$ cat config.mk
export PLATFORM = ihp-sg13g2
export DESIGN_NAME = reaction_round_ctrl
export DESIGN_NICKNAME = d
export VERILOG_FILES = /design/src/rtl/reaction_round_ctrl.sv
export SDC_FILE = /design/constraint.sdc
export NUM_CORES = 1
export LEC_CHECK = 0
export ABC_CLOCK_PERIOD_IN_PS = 3400
export BUFFER_PORTS_ARGS = -buffer_cell sg13g2_buf_2
export CAP_MARGIN = 30
export CORE_ASPECT_RATIO = 0.7
export CORE_MARGIN = 20
export CORE_UTILIZATION = 61
export DETAILED_ROUTE_END_ITERATION = 8
export MAX_ROUTING_LAYER = Metal4
export PLACE_DENSITY = 0.86
export SKIP_CTS_REPAIR_TIMING = 1
export SLEW_MARGIN = 20
export SYNTH_ARGS = -nofsm -noshare
export SYNTH_HDL_FRONTEND = slang
export SYNTH_SLANG_ARGS = --single-unit
$ cat constraint.sdc
create_clock -name cin -period 3.4 [get_ports cin]
set_clock_uncertainty 0.1 [all_clocks]
set_input_delay 0.68 -clock cin [delete_from_list [all_inputs] [get_ports cin]]
set_output_delay 0.68 -clock cin [all_outputs]
set_load 0.05 [all_outputs]
$ cat src/rtl/reaction_round_ctrl.sv
// rtl/reaction_round_ctrl.sv - reaction-timer round sequencer
// Arms on a key press, waits a pseudo-random delay, lights the bar and times the player in ms.
module reaction_round_ctrl #(
   parameter int          CLK_PER_MS   = 50000,
   parameter int          MIN_DELAY_MS = 1000,
   parameter int          TIMEOUT_MS   = 9999,
   parameter logic [11:0] LFSR_SEED    = 12'hACE
) (
   input  logic        cin,
   input  logic        reset,
   input  logic        enable,
   input  logic        key_n,
   output logic [9:0]  lights,
   output logic [23:0] reaction_ms,
   output logic [23:0] highscore,
   output logic        result_valid,
   output logic        false_start,
   output logic        timed_out,
   output logic        busy
);

   localparam int          PW        = (CLK_PER_MS > 1) ? $clog2(CLK_PER_MS) : 1;
   localparam logic [23:0] TIMEOUT_V = 24'(TIMEOUT_MS);

   typedef enum logic [2:0] {
      S_IDLE,
      S_ARMED,
      S_LIGHT,
      S_RESULT,
      S_FALSE
   } state_t;

   state_t        r_state;
   state_t        w_state_nxt;
   logic          r_key_s1;
   logic          r_key_s2;
   logic          r_key_prev;
   logic          w_press;
   logic [11:0]   r_lfsr;
   logic          w_lfsr_fb;
   logic [PW-1:0] r_presc;
   logic          w_tick;
   logic [12:0]   r_delay;
   logic [12:0]   w_delay_nxt;
   logic [23:0]   r_react;
   logic [23:0]   w_react_nxt;
   logic [23:0]   w_react_inc;
   logic [23:0]   r_hs;
   logic [23:0]   w_hs_nxt;
   logic          r_to;
   logic          w_to_nxt;

   assign w_press     = r_key_prev & ~r_key_s2;
   assign w_lfsr_fb   = r_lfsr[11] ^ r_lfsr[5] ^ r_lfsr[3] ^ r_lfsr[0];
   assign w_tick      = (r_presc == PW'(CLK_PER_MS - 1));
   assign w_react_inc = (w_tick && (r_react < TIMEOUT_V)) ? r_react + 24'd1 : r_react;

   // Synchroniser idles high so reset release never looks like a press.
   always_ff @(posedge cin or posedge reset) begin
      if (reset) begin
         r_key_s1   <= 1'b1;
         r_key_s2   <= 1'b1;
         r_key_prev <= 1'b1;
         r_lfsr     <= LFSR_SEED;
      end else begin
         r_key_s1   <= key_n;
         r_key_s2   <= r_key_s1;
         r_key_prev <= r_key_s2;
         r_lfsr     <= {r_lfsr[10:0], w_lfsr_fb};
      end
   end

   always_ff @(posedge cin or posedge reset) begin
      if (reset) begin
         r_state <= S_IDLE;
         r_presc <= '0;
         r_delay <= '0;
         r_react <= '0;
         r_hs    <= 24'hFFFFFF;
         r_to    <= 1'b0;
      end else begin
         r_state <= w_state_nxt;
         r_delay <= w_delay_nxt;
         r_react <= w_react_nxt;
         r_hs    <= w_hs_nxt;
         r_to    <= w_to_nxt;
         if ((w_state_nxt != r_state) || w_tick) begin
            r_presc <= '0;
         end else begin
            r_presc <= r_presc + PW'(1);
         end
      end
   end

   always_comb begin
      w_state_nxt = r_state;
      w_delay_nxt = r_delay;
      w_react_nxt = r_react;
      w_hs_nxt    = r_hs;
      w_to_nxt    = r_to;
      if (!enable) begin
         w_state_nxt = S_IDLE;
         w_to_nxt    = 1'b0;
      end else begin
         case (r_state)
            S_IDLE: begin
               if (w_press) begin
                  w_state_nxt = S_ARMED;
                  w_delay_nxt = 13'(MIN_DELAY_MS) + {1'b0, r_lfsr};
                  w_react_nxt = '0;
                  w_to_nxt    = 1'b0;
               end
            end
            S_ARMED: begin
               if (w_press) begin
                  w_state_nxt = S_FALSE;
                  w_react_nxt = '0;
               end else if (w_tick) begin
                  w_delay_nxt = r_delay - 13'd1;
                  if (r_delay == 13'd1) begin
                     w_state_nxt = S_LIGHT;
                  end
               end
            end
            S_LIGHT: begin
               // Timeout is judged on the post-increment count, ahead of a coincident press.
               w_react_nxt = w_react_inc;
               if (w_tick && (w_react_inc == TIMEOUT_V)) begin
                  w_state_nxt = S_RESULT;
                  w_to_nxt    = 1'b1;
               end else if (w_press) begin
                  w_state_nxt = S_RESULT;
                  w_to_nxt    = 1'b0;
                  if (w_react_inc < r_hs) begin
                     w_hs_nxt = w_react_inc;
                  end
               end
            end
            S_RESULT: begin
               if (w_press) begin
                  w_state_nxt = S_IDLE;
               end
            end
            S_FALSE: begin
               w_react_nxt = '0;
               if (w_press) begin
                  w_state_nxt = S_IDLE;
               end
            end
            default: begin
               w_state_nxt = S_IDLE;
            end
         endcase
      end
   end

   assign lights       = (r_state == S_LIGHT) ? 10'h3FF : 10'h000;
   assign reaction_ms  = r_react;
   assign highscore    = r_hs;
   assign result_valid = (r_state == S_RESULT) && !r_to;
   assign timed_out    = (r_state == S_RESULT) && r_to;
   assign false_start  = (r_state == S_FALSE);
   assign busy         = (r_state == S_ARMED) || (r_state == S_LIGHT);

endmodule
Word level (Yosys, flattened, before mapping)
Index checks and enable logic that the tools add are counted.
Word-level totals
  flip-flop bits (word level): 96
  input port bits: 4
  output and inout port bits: 62
  word-level logic and storage cells: 72
Cells by class
  add/sub/neg operators: 4
  $lt $le $gt $ge: 2
  eq/ne operators: 13
  multiplexer cells: 22
  bitwise logic cells: 6
  reduce and logical (&&, ||, !) cells: 15
Operators with widths (number)
  24-bit case mux with 3 select lines: 1
  24-bit 2-to-1 mux: 2
  13-bit 2-to-1 mux: 3
  13-bit case mux with 2 select lines: 1
  24-bit by 1-bit adder with 24-bit output, second input constant: 1
  24-bit by 14-bit == test with 1-bit output, second input constant: 1
  24-bit by 14-bit less-than comparator with 1-bit output, second input constant: 1
  24-bit less-than comparator: 1
  3-bit 2-to-1 mux: 8
  16-bit by 1-bit adder with 16-bit output, second input constant: 1
  16-bit == test, second input constant: 1
  16-bit 2-to-1 mux: 1
  10-bit by 12-bit adder with 13-bit output, first input constant: 1
  13-bit by 1-bit == test with 1-bit output, second input constant: 1
  13-bit by 1-bit subtractor with 13-bit output, second input constant: 1
  3-bit case mux with 4 select lines: 1
  10-bit 2-to-1 mux: 1
  5-bit AND reduction: 2
  3-bit by 2-bit == test with 1-bit output, second input constant: 2
  2-bit != test, second input constant: 3
  1-bit logical AND: 4
  2-bit OR reduction: 2
  3-bit by 1-bit == test with 1-bit output, second input constant: 1
  3-bit == test, second input constant: 1
  14 further kinds: 20

Depth between registers and ports, before layout
Gate-level depths: netlist of the first run.
  word-level depth: 11
  gate-level depth with buffers: 15
  gate-level depth less buffers: 9

Worst setup path after synthesis of the first run
OpenSTA, ideal clock, no wires.
  path kind: register -> register
  from: reg r_react[2] (netlist: reaction_ms[2])
  to: reg r_hs[13] (netlist: highscore[13])
  library setup time: 130 ps
  arrival: 1996 ps
  data required time: 3170 ps
  setup slack: 1174 ps
  cell stages (with the launch flop): 16
  buffers on the path: 6
  clock period less this slack: 2226 ps
  cells stage by stage: dfrbpq_1 > buf_4 > and4_1 > nand4_1 > buf_4 > nor4_2 > and2_1 > buf_4 > a221oi_1 > a221oi_1 > buf_2 > buf_8 > buf_4 > a221oi_1 > a221oi_1 > nand3_1
On the way
  word-level cells in the longest chain between the ends: 7
  elaborated cells on any way between the ends: 9
  classes of those cells: add/sub: 1; order compare: 2; eq/ne: 1; mux: 1; bitwise: 1; reduce/logical: 3
Ends and longest elaborated chain
  start: declaration: line 45  | logic [23:0] r_react;
  start signal: assignment: line 84  | r_react <= w_react_nxt;
  24-bit by 14-bit less-than comparator with 1-bit output: line 56  | assign w_react_inc = (w_tick && (r_react < TIMEOUT_V)) ? r_react + 24'd1 : r_react;
  1-bit logical AND: line 56
  24-bit 2-to-1 mux *: line 56
  branches (longest 4 deep; another with 24-bit less-than comparator)
  end signal: assignment: line 85  | r_hs <= w_hs_nxt;
  end: declaration: line 48  | logic [23:0] r_hs;
Every way passes the cells marked *.
A chain may end at the register's enable or synchronous reset.

Final worst setup path of the first run
  from: reg r_react[2] (netlist: reaction_ms[2])
  to: reg r_hs[22] (netlist: highscore[22])
The elaborated chain is that of the path after synthesis.

==> results of run 1 <==
==> flip-flops by register name (all words and copies together) (netlist names) <==
register and cells:
r_delay 13, r_presc 16, reaction_ms 24, r_key_s2 1
r_key_s1 1, r_lfsr 12, highscore 24, r_to 1
r_state 3, r_key_prev 1
==> worst max-delay path, cell delays in order (launching register included) <==
cell and delay, ps:
dfrbpq_1 260, and4_1 210, nand4_1 400, nor2_2 170, nand3_1 130, a221oi_1 440, nor3_1 250, a221oi_1 380
buf_1 280, nand3b_1 150, nand3_1 70
==> how the worst min path moves through the flow <==
stage	from	endpoint	slack, ps	cells after the start
final	r_key_s1	r_key_s2	90	0
after global routing	r_key_s1	r_key_s2	110	0
after CTS	r_key_s1	r_key_s2	90	0
after detailed placement	r_key_s1	r_key_s2	90	0
after global placement	r_key_s1	r_key_s2	80	0
after floorplan	r_key_s1	r_key_s2	80	0
==> synthesized netlist by cell type <==
cell type  instances  area (um2)
nor2_1            71         515
and2_1            33         299
buf_2             25         227
and3_1            28         356
nor3_1            16         145
nand4_1           19         207
a22oi_1           16         174
nand2b_1          18         163
inv_1             67         365
or4_1              5        72.6
buf_8             12         283
nand3b_1          26         330
buf_16             2        90.7
or3_1              2        25.4
nor2b_1           23         209
buf_1             51         370
nor3_2             2        32.7
buf_4             21         305
and4_1             5        72.6
dfrbpq_1          96        4700
nor4_1            10         109
a21oi_1           31         281
o21ai_1           70         635
nand3_1           46         417
mux2_1             2        36.3
nor4_2             4        87.1
a21o_1             9         114
xnor2_1           28         406
or2_1              5        45.4
xor2_1            17         247
a221oi_1          60         871
nand2_1           79         573
nor2_2             3        32.7
==> logic make-up (layout without fill, tap and decap cells) <==
kind of cell / after synthesis / in the layout / synth area share [%]
simple gates: 395 / 395 / 28.8
compound gates: 186 / 186 / 16.2
buf+inv: 178 / 239 / 12.8
flops: 96 / 96 / 36.7
xor+xnor: 45 / 45 / 5.10
mux: 2 / 2 / 0.284
==> per-stage QoR <==
stage	util, %	power [uW]	instance area, um2
2_1_floorplan	-	1680	12800
3_3_place_gp	63.1	1710	12800
3_5_place_dp	63.1	1720	12800
4_1_cts	66.8	2760	13500
5_1_grt	66.8	2830	13500
6_report	66.8	2760	13500
==> area by class of cell <==
cell class | instances | share of cell area, %
Inverter | 67 | 2.70
Sequential cell | 96 | 34.8
Multi-Input combinational cell | 628 | 47.8
Timing Repair Buffer | 155 | 9.22
Clock buffer | 17 | 5.54
==> metal layers <==
metal	global-route usage [%]	vias up	routed length [um]
Metal5	-	-	0
Metal2	24.2	3149	12300
Metal4	0.260	0	1510
Metal3	18.2	296	13100
Metal1	-	3303	-
==> report_power, final <==
group | total [uW] | internal (uW) | switching (uW)
clock | 1050 | 704 | 345
combinational | 122 | 46.8 | 75.0
sequential | 1590 | 1550 | 36.4
==> flow_metrics.tcl, run 1 <==
set metrics [dict create \
    status "finished, violations left" \
    violations "fanout limit" \
    start_kind "register" \
    root_buffer "buf_8" \
    cp-startpoint "reaction_ms[2]" \
    die_y_um 161 \
    criticalPathCategory "reg2reg" \
    grt_antenna_before_repair 0 \
    tightest_slew_ps 498 \
    crit_end "highscore[22]" \
    synth_warnings 1 \
    portBuffers 65 \
    dieArea_um2 34400 \
    ios 66 \
    antenna_cells 0 \
    drv_slew 0 \
    mostFrequentLayoutCells "dfrbpq_1, buf_1, nand2_1" \
    synth-seq-area-share_pct 36.7 \
    core_area_um2 20200 \
    r2r_cells 10 \
    fillers 1030 \
    cp.arrival_ps 3050 \
    dieWidth_um 213 \
    regToRegSetupSlack_ps 430 \
    clk_pin_slew_worst_paths_ps 30 \
    numCtsBuffers 17 \
    fin_ws_ps 429 \
    first_global_vias 6723 \
    power_density_nw_per_um2 204 \
    finalSetupViolations 0 \
    syn_to_final_growth_pct 5.63 \
    relSlewSlack_pct 80.1 \
    ir_drop_uv 7790 \
    dr.pass1.iters 5 \
    power.leakage_uw 0.500 \
    drv_cap 0 \
    period_needed_ps 2970 \
    rr_endpoint "highscore[22]" \
    start_util_pct 63.2 \
    drc 0 \
    multi_input_area_um2 6460 \
    required_ps 3480 \
    pre_cts_slack_ps 416 \
    ys_ff_latch 96 \
    clock_latency_ps 300 \
    wl_per_cell_um 28.0 \
    cts_tree "done" \
    cts.sink_count 96 \
    critPathMaxFanout 8 \
    drive_gt1_share_pct 9.66 \
    synthCells 902 \
    placed_cells 946 \
    tap_cells 0 \
    fin_hold_ws_ps 93.2 \
    grt_pass1_wl_um 43000 \
    timing.fmax_mhz 337 \
    clockBufferDepth 2 \
    fin_setup_tns_ps 0 \
    fin_cells 963 \
    synth_nets 906 \
    cp-end-kind "register" \
    synth_area_um2 12800 \
    grt_overflow 0 \
    rsz0062_at_grt "no" \
    synth_cell_type_count 33 \
    drv_fanout 1 \
    routed_via_density 7.01 \
    gp_congestion 0.681 \
    final_nets 969 \
    syn_avg_cell_area_um2 14.2 \
    grt_usage_pct 14.6 \
    rows 31 \
    fin_crit_sh_pct 87.4 \
    grt_start_max_net_pins 17 \
    drt_iter0_drc 415 \
    vias 6748 \
    seq_area_um2 4700 \
    layout_commonest_cell "dfrbpq_1" \
    worstReg2RegStart "reaction_ms[2]" \
    postRouteAntennaNets 0 \
    hp-class "reg2reg" \
    finalWirelength_um 26900 \
    dpl.hpwl_um 20700 \
    htreeDepth 4 \
    hold_viol 0 \
]
No activity file was read; power rests on OpenSTA's default activity.
==> run 2: changes to the inputs <==
ABC_AREA = 1   (was default)
CORE_UTILIZATION = 59   (was 61)
==> run 2 against run 1 <==
Via count fell by 31%. Core utilization rose by 3.1 points. The run still ends with fanout limit unresolved. Critical endpoint is now highscore[4]. Combinational power rose by 27%. Largest power group unchanged. Die area fell by 19%. Hold slack barely moved.
==> flow_metrics.tcl, run 2 <==
set metrics [dict create \
    fin_cells 775 \
    synth_warnings 1 \
    power_density_nw_per_um2 264 \
    synth_flop_cell "dfrbpq_1" \
    timing.fmax_mhz 345 \
    yosys.area.top_type "dfrbpq_1" \
    cp-startpoint "reaction_ms[19]" \
    die_y_um 146 \
    fin_hold_ws_ps 93.1 \
    rsz0062_at_grt "no" \
    rr_endpoint "highscore[4]" \
    syn_avg_cell_area_um2 13.7 \
    grt_start_max_net_pins 17 \
    status "finished, violations left" \
    synthTopCellsByArea "dfrbpq_1, nand2_1, inv_1" \
    violations "fanout limit" \
    crit_end "highscore[4]" \
    grt_usage_pct 12.0 \
    root_buffer "buf_8" \
    core_area_um2 15400 \
    required_ps 3480 \
    min_path_cells 0 \
    cts.sink_count 96 \
    mostFrequentLayoutCells "nand2_1, inv_1, dfrbpq_1" \
    clockBufferDepth 2 \
    drc 0 \
    portBuffers 65 \
    yosysMostFrequentCell "nand2_1" \
    synth_cell_type_count 26 \
    r2r_cells 26 \
    final_nets 781 \
    dr.pass1.iters 4 \
    dpl.hpwl_um 13700 \
    first_global_vias 4715 \
    postRouteAntennaNets 0 \
    fin_setup_tns_ps 0 \
    syn_to_final_growth_pct 13.6 \
    cp-end-kind "register" \
    grt_antenna_before_repair 0 \
    ir_drop_uv 3490 \
    synth_top_cell_area_share_pct 49.6 \
    synth-seq-area-share_pct 49.6 \
    synth_nets 698 \
    finish.utilization_pct 69.8 \
    criticalPathCategory "reg2reg" \
    power.leakage_uw 0.355 \
    period_needed_ps 2900 \
    post_dp_cell_area_um2 10000 \
    grt_pass1_wl_um 28600 \
    drive_gt1_share_pct 13.3 \
    start_kind "register" \
    regToRegSetupSlack_ps 500 \
    numCtsBuffers 17 \
    synth_area_um2 9490 \
    drv_cap 0 \
    synthTopCellsByCount "nand2_1, inv_1, dfrbpq_1, nor2_1, o21ai_1" \
    seq_area_um2 4700 \
    grt_overflow 0 \
    layout_commonest_cell "nand2_1" \
    wl_per_cell_um 22.9 \
    tap_cells 0 \
    gp_congestion 0.630 \
    htreeDepth 4 \
    fillers 735 \
    dieWidth_um 192 \
    clock_latency_ps 290 \
    hold_viol 0 \
    drt_iter0_drc 289 \
    drv_fanout 1 \
    worstReg2RegStart "reaction_ms[19]" \
    synthCells 694 \
    drv_slew 0 \
    finalSetupViolations 0 \
    critPathMaxFanout 8 \
    cp.arrival_ps 2980 \
    start_util_pct 61.5 \
    finalWirelength_um 17700 \
    placed_cells 758 \
    dieArea_um2 28000 \
    multi_input_area_um2 3820 \
    ios 66 \
    routed_via_density 5.97 \
    hp-class "reg2reg" \
    cts_tree "done" \
    fin_crit_sh_pct 85.3 \
    stdcell_area_um2 10800 \
    ys_ff_latch 96 \
    tightest_slew_ps 436 \
    clk_pin_slew_worst_paths_ps 30 \
    vias 4629 \
    relSlewSlack_pct 82.6 \
    rows 27 \
    antenna_cells 0 \
]
run 2: cell types whose count changed after synthesis, sizes merged, moves of 15 or more:
cell    before  now
a221oi      60    2
nand3b      26    1
and3        28    0
inv         67  118
nand2       79  150
buf        111   37
xor2        17    1
nor2        74   90
and2        33    2
xnor2       28   13
o21ai       70   47
run 2: cell type report:
| cell class | instances | share of cell area, % |
|---|---|---|
| Inverter | 118 | 6.03 |
| Sequential cell | 96 | 43.6 |
| Timing Repair Buffer | 101 | 7.90 |
| Clock buffer | 17 | 6.95 |
| Multi-Input combinational cell | 443 | 35.5 |
run 2: power breakdown:
part | internal [uW] | switching (uW) | total, uW
sequential | 1610 | 40.1 | 1650
combinational | 55.1 | 100 | 155
clock | 704 | 331 | 1040
total | 2370 | 472 | 2840
run 2: critical path: stages (launching register included):
cell and delay [ps]:
dfrbpq_1 210, nor2_1 80, nand3_1 100, nor2_1 150, nor2b_2 170, nand2_2 80
nor2_2 100, nand2_2 80, nor2_2 70, nand2_2 90, nor2_2 100, nand2_2 100
inv_2 50, nand3_1 140, nand2_2 80, inv_2 40, nand2_1 40, nand4_1 120
nor3_1 120, nand2_1 80, nand2_1 50, nand2_2 90, nand2_2 90, buf_1 140
buf_1 200, nand2_1 90, nand2_1 40
run 2: logic make-up after synthesis:
logic type      Yosys count  share of synthesized area, %
simple gates            343                          29.4
buf+inv                 155                          10.1
flops                    96                          49.6
compound gates           83                          8.22
xor+xnor                 14                          2.14
mux                       3                         0.574
run 2: worst min path at each step:
| stage | startpoint | to | slack (ps) |
|---|---|---|---|
| after floorplan | r_key_s1 | r_key_s2 | 80 |
| after global placement | r_key_s1 | r_key_s2 | 90 |
| after detailed placement | r_key_s1 | r_key_s2 | 90 |
| after CTS | r_key_s1 | r_key_s2 | 90 |
| after global routing | r_key_s1 | r_key_s2 | 100 |
| final | r_key_s1 | r_key_s2 | 90 |
run 2: per-stage QoR:
step,setup WS [ps],power [uW]
final,501,2840
after floorplan,757,1770
after CTS,537,2850
after global placement,671,1810
after detailed placement,587,1820
after global routing,264,2920
run 2: per-layer routing:
metal   GRT usage, %  routed length, um  vias to the layer above
Metal2          21.1               9080                     2098
Metal1             -                  -                     2412
Metal4        0.0800                567                        0
Metal5             -                  0                        -
Metal3          14.2               8100                      119
==> run 3: changes to the inputs <==
REMOVE_ABC_BUFFERS = 1   (was default)
==> run 3 against run 2 <==
The flow still finishes with violations (fanout limit). Combinational power rose by 3%. Core utilization hardly changed. Clock power about the same. Sequential power about the same. Setup slack lost 81 ps. Sequential share of layout area about the same. Hold slack got worse by 1.2 ps. Count of clock-buffer cells in the layout did not move. Global-route usage grew 0.18 points. Flip-flop and latch count did not move. Final area about the same. Critical path depth unchanged. Critical endpoint is now highscore[5]. Largest power group unchanged.
==> flow_metrics.tcl, run 3 (synthesized netlist as in run 2, its figures left out) <==
set metrics [dict create \
    status "finished, violations left" \
    violations "fanout limit" \
    grt_antenna_before_repair 0 \
    mostFrequentLayoutCells "nand2_1, inv_1, dfrbpq_1" \
    timing.fmax_mhz 336 \
    pre_cts_slack_ps 478 \
    clock_latency_ps 300 \
    layout_commonest_cell "nand2_1" \
    hold_viol 0 \
    wl_metal2_um 9700 \
    drv_fanout 1 \
    wl_metal4_um 659 \
    power.leakage_uw 0.357 \
    cts.sink_count 96 \
    drv_cap 0 \
    routed_via_density 6.18 \
    path_buf_inv 4 \
    vias 4786 \
    portBuffers 65 \
    wl_per_cell_um 23.5 \
    cp.arrival_ps 3060 \
    clockBufferDepth 2 \
    fillers 730 \
    rows 27 \
    cp-end-kind "register" \
    dieWidth_um 192 \
    dieArea_um2 28000 \
    first_global_vias 4646 \
    critPathMaxFanout 8 \
    antenna_cells 0 \
    grt_overflow 0 \
    fin_crit_sh_pct 87.6 \
    numCtsBuffers 17 \
    dr.pass1.iters 4 \
    ios 66 \
    tightest_slew_ps 490 \
    start_kind "register" \
    root_buffer "buf_8" \
    die_y_um 146 \
    fin_ws_ps 420 \
    dpl.hpwl_um 14000 \
    finalWirelength_um 18200 \
    hp-class "reg2reg" \
    criticalPathCategory "reg2reg" \
    multi_input_area_um2 3820 \
    core_area_um2 15400 \
    ir_drop_uv 8650 \
    drc 0 \
    drt_iter0_drc 314 \
    gp_congestion 0.619 \
    final_nets 780 \
    drv_slew 0 \
    required_ps 3480 \
    regToRegSetupSlack_ps 420 \
    syn_to_final_growth_pct 13.5 \
    start_util_pct 61.5 \
    cp_top_family "simple AND/OR/NAND/NOR gates" \
    htreeDepth 4 \
    grt_pass1_wl_um 29000 \
    finish.utilization_pct 69.8 \
    period_needed_ps 2980 \
    clk_pin_slew_worst_paths_ps 30 \
    rsz0062_at_grt "no" \
    slowest_delay_ps 210 \
    crit_slowest_cell "dfrbpq_1" \
    top_layer_used "Metal4" \
    drive_gt1_share_pct 13.3 \
    grt_usage_pct 12.2 \
    grt_start_max_net_pins 17 \
    cts_tree "done" \
    tap_cells 0 \
    seq_area_um2 4700 \
    power_density_nw_per_um2 264 \
    relSlewSlack_pct 80.5 \
    wl_metal3_um 7860 \
    postRouteAntennaNets 0 \
    finalSetupViolations 0 \
    cp_common_cell "nand2_2" \
]
-- run 3: cell count changes in the layout (fill, tap and decap cells not counted) --
cell and delta:
buf_1 -1
-- run 3: layout make-up --
type                       instances  area share (%)
multi-input combinational        443            35.5
sequential                        96            43.7
timing repair buffer             100            7.83
inverter                         118            6.03
clock buffer                      17            6.96
-- run 3: worst paths after layout --
check                           startpoint        endpoint  cells past startpoint
setup reg to reg           reaction_ms[15]    highscore[5]                     26
max in group asynchronous            reset  reaction_ms[7]                      6
min in group asynchronous            reset      r_delay[4]                      2
setup / recovery           reaction_ms[15]    highscore[5]                     26
hold reg to reg                   r_key_s1        r_key_s2                      0
hold / removal                    r_key_s1        r_key_s2                      0
-- run 3: through the flow --
step | cell area, um2 | setup TNS, ps | cells | total power (uW) | hold WS (ps)
after detailed placement | 10000 | 0 | 757 | 1820 | 84.2
after global routing | 10800 | 0 | 774 | 2920 | 101
after global placement | 10000 | 0 | 757 | 1810 | 85.0
after CTS | 10800 | 0 | 774 | 2850 | 92.0
after floorplan | 9180 | -111630 | 657 | 1770 | 83.6
final | 10800 | 0 | 774 | 2840 | 91.9
-- run 3: worst register-to-register path, delay by kind of cell (launching register included) --
family	cells	stage delay, ps
simple gates	22	2130
buf+inv	4	420
flops	1	210
-- run 3: power breakdown --
part / total, uW / switching, uW / internal [uW]
clock network: 1030 / 329 / 704
logic: 159 / 104 / 55.0
registers: 1650 / 37.9 / 1610
-- run 3: routing by layer --
layer,vias up,track usage [%]
Metal1,2411,-
Metal2,2232,22.5
Metal3,143,13.6
Metal4,0,0.0800
Metal5,-,-
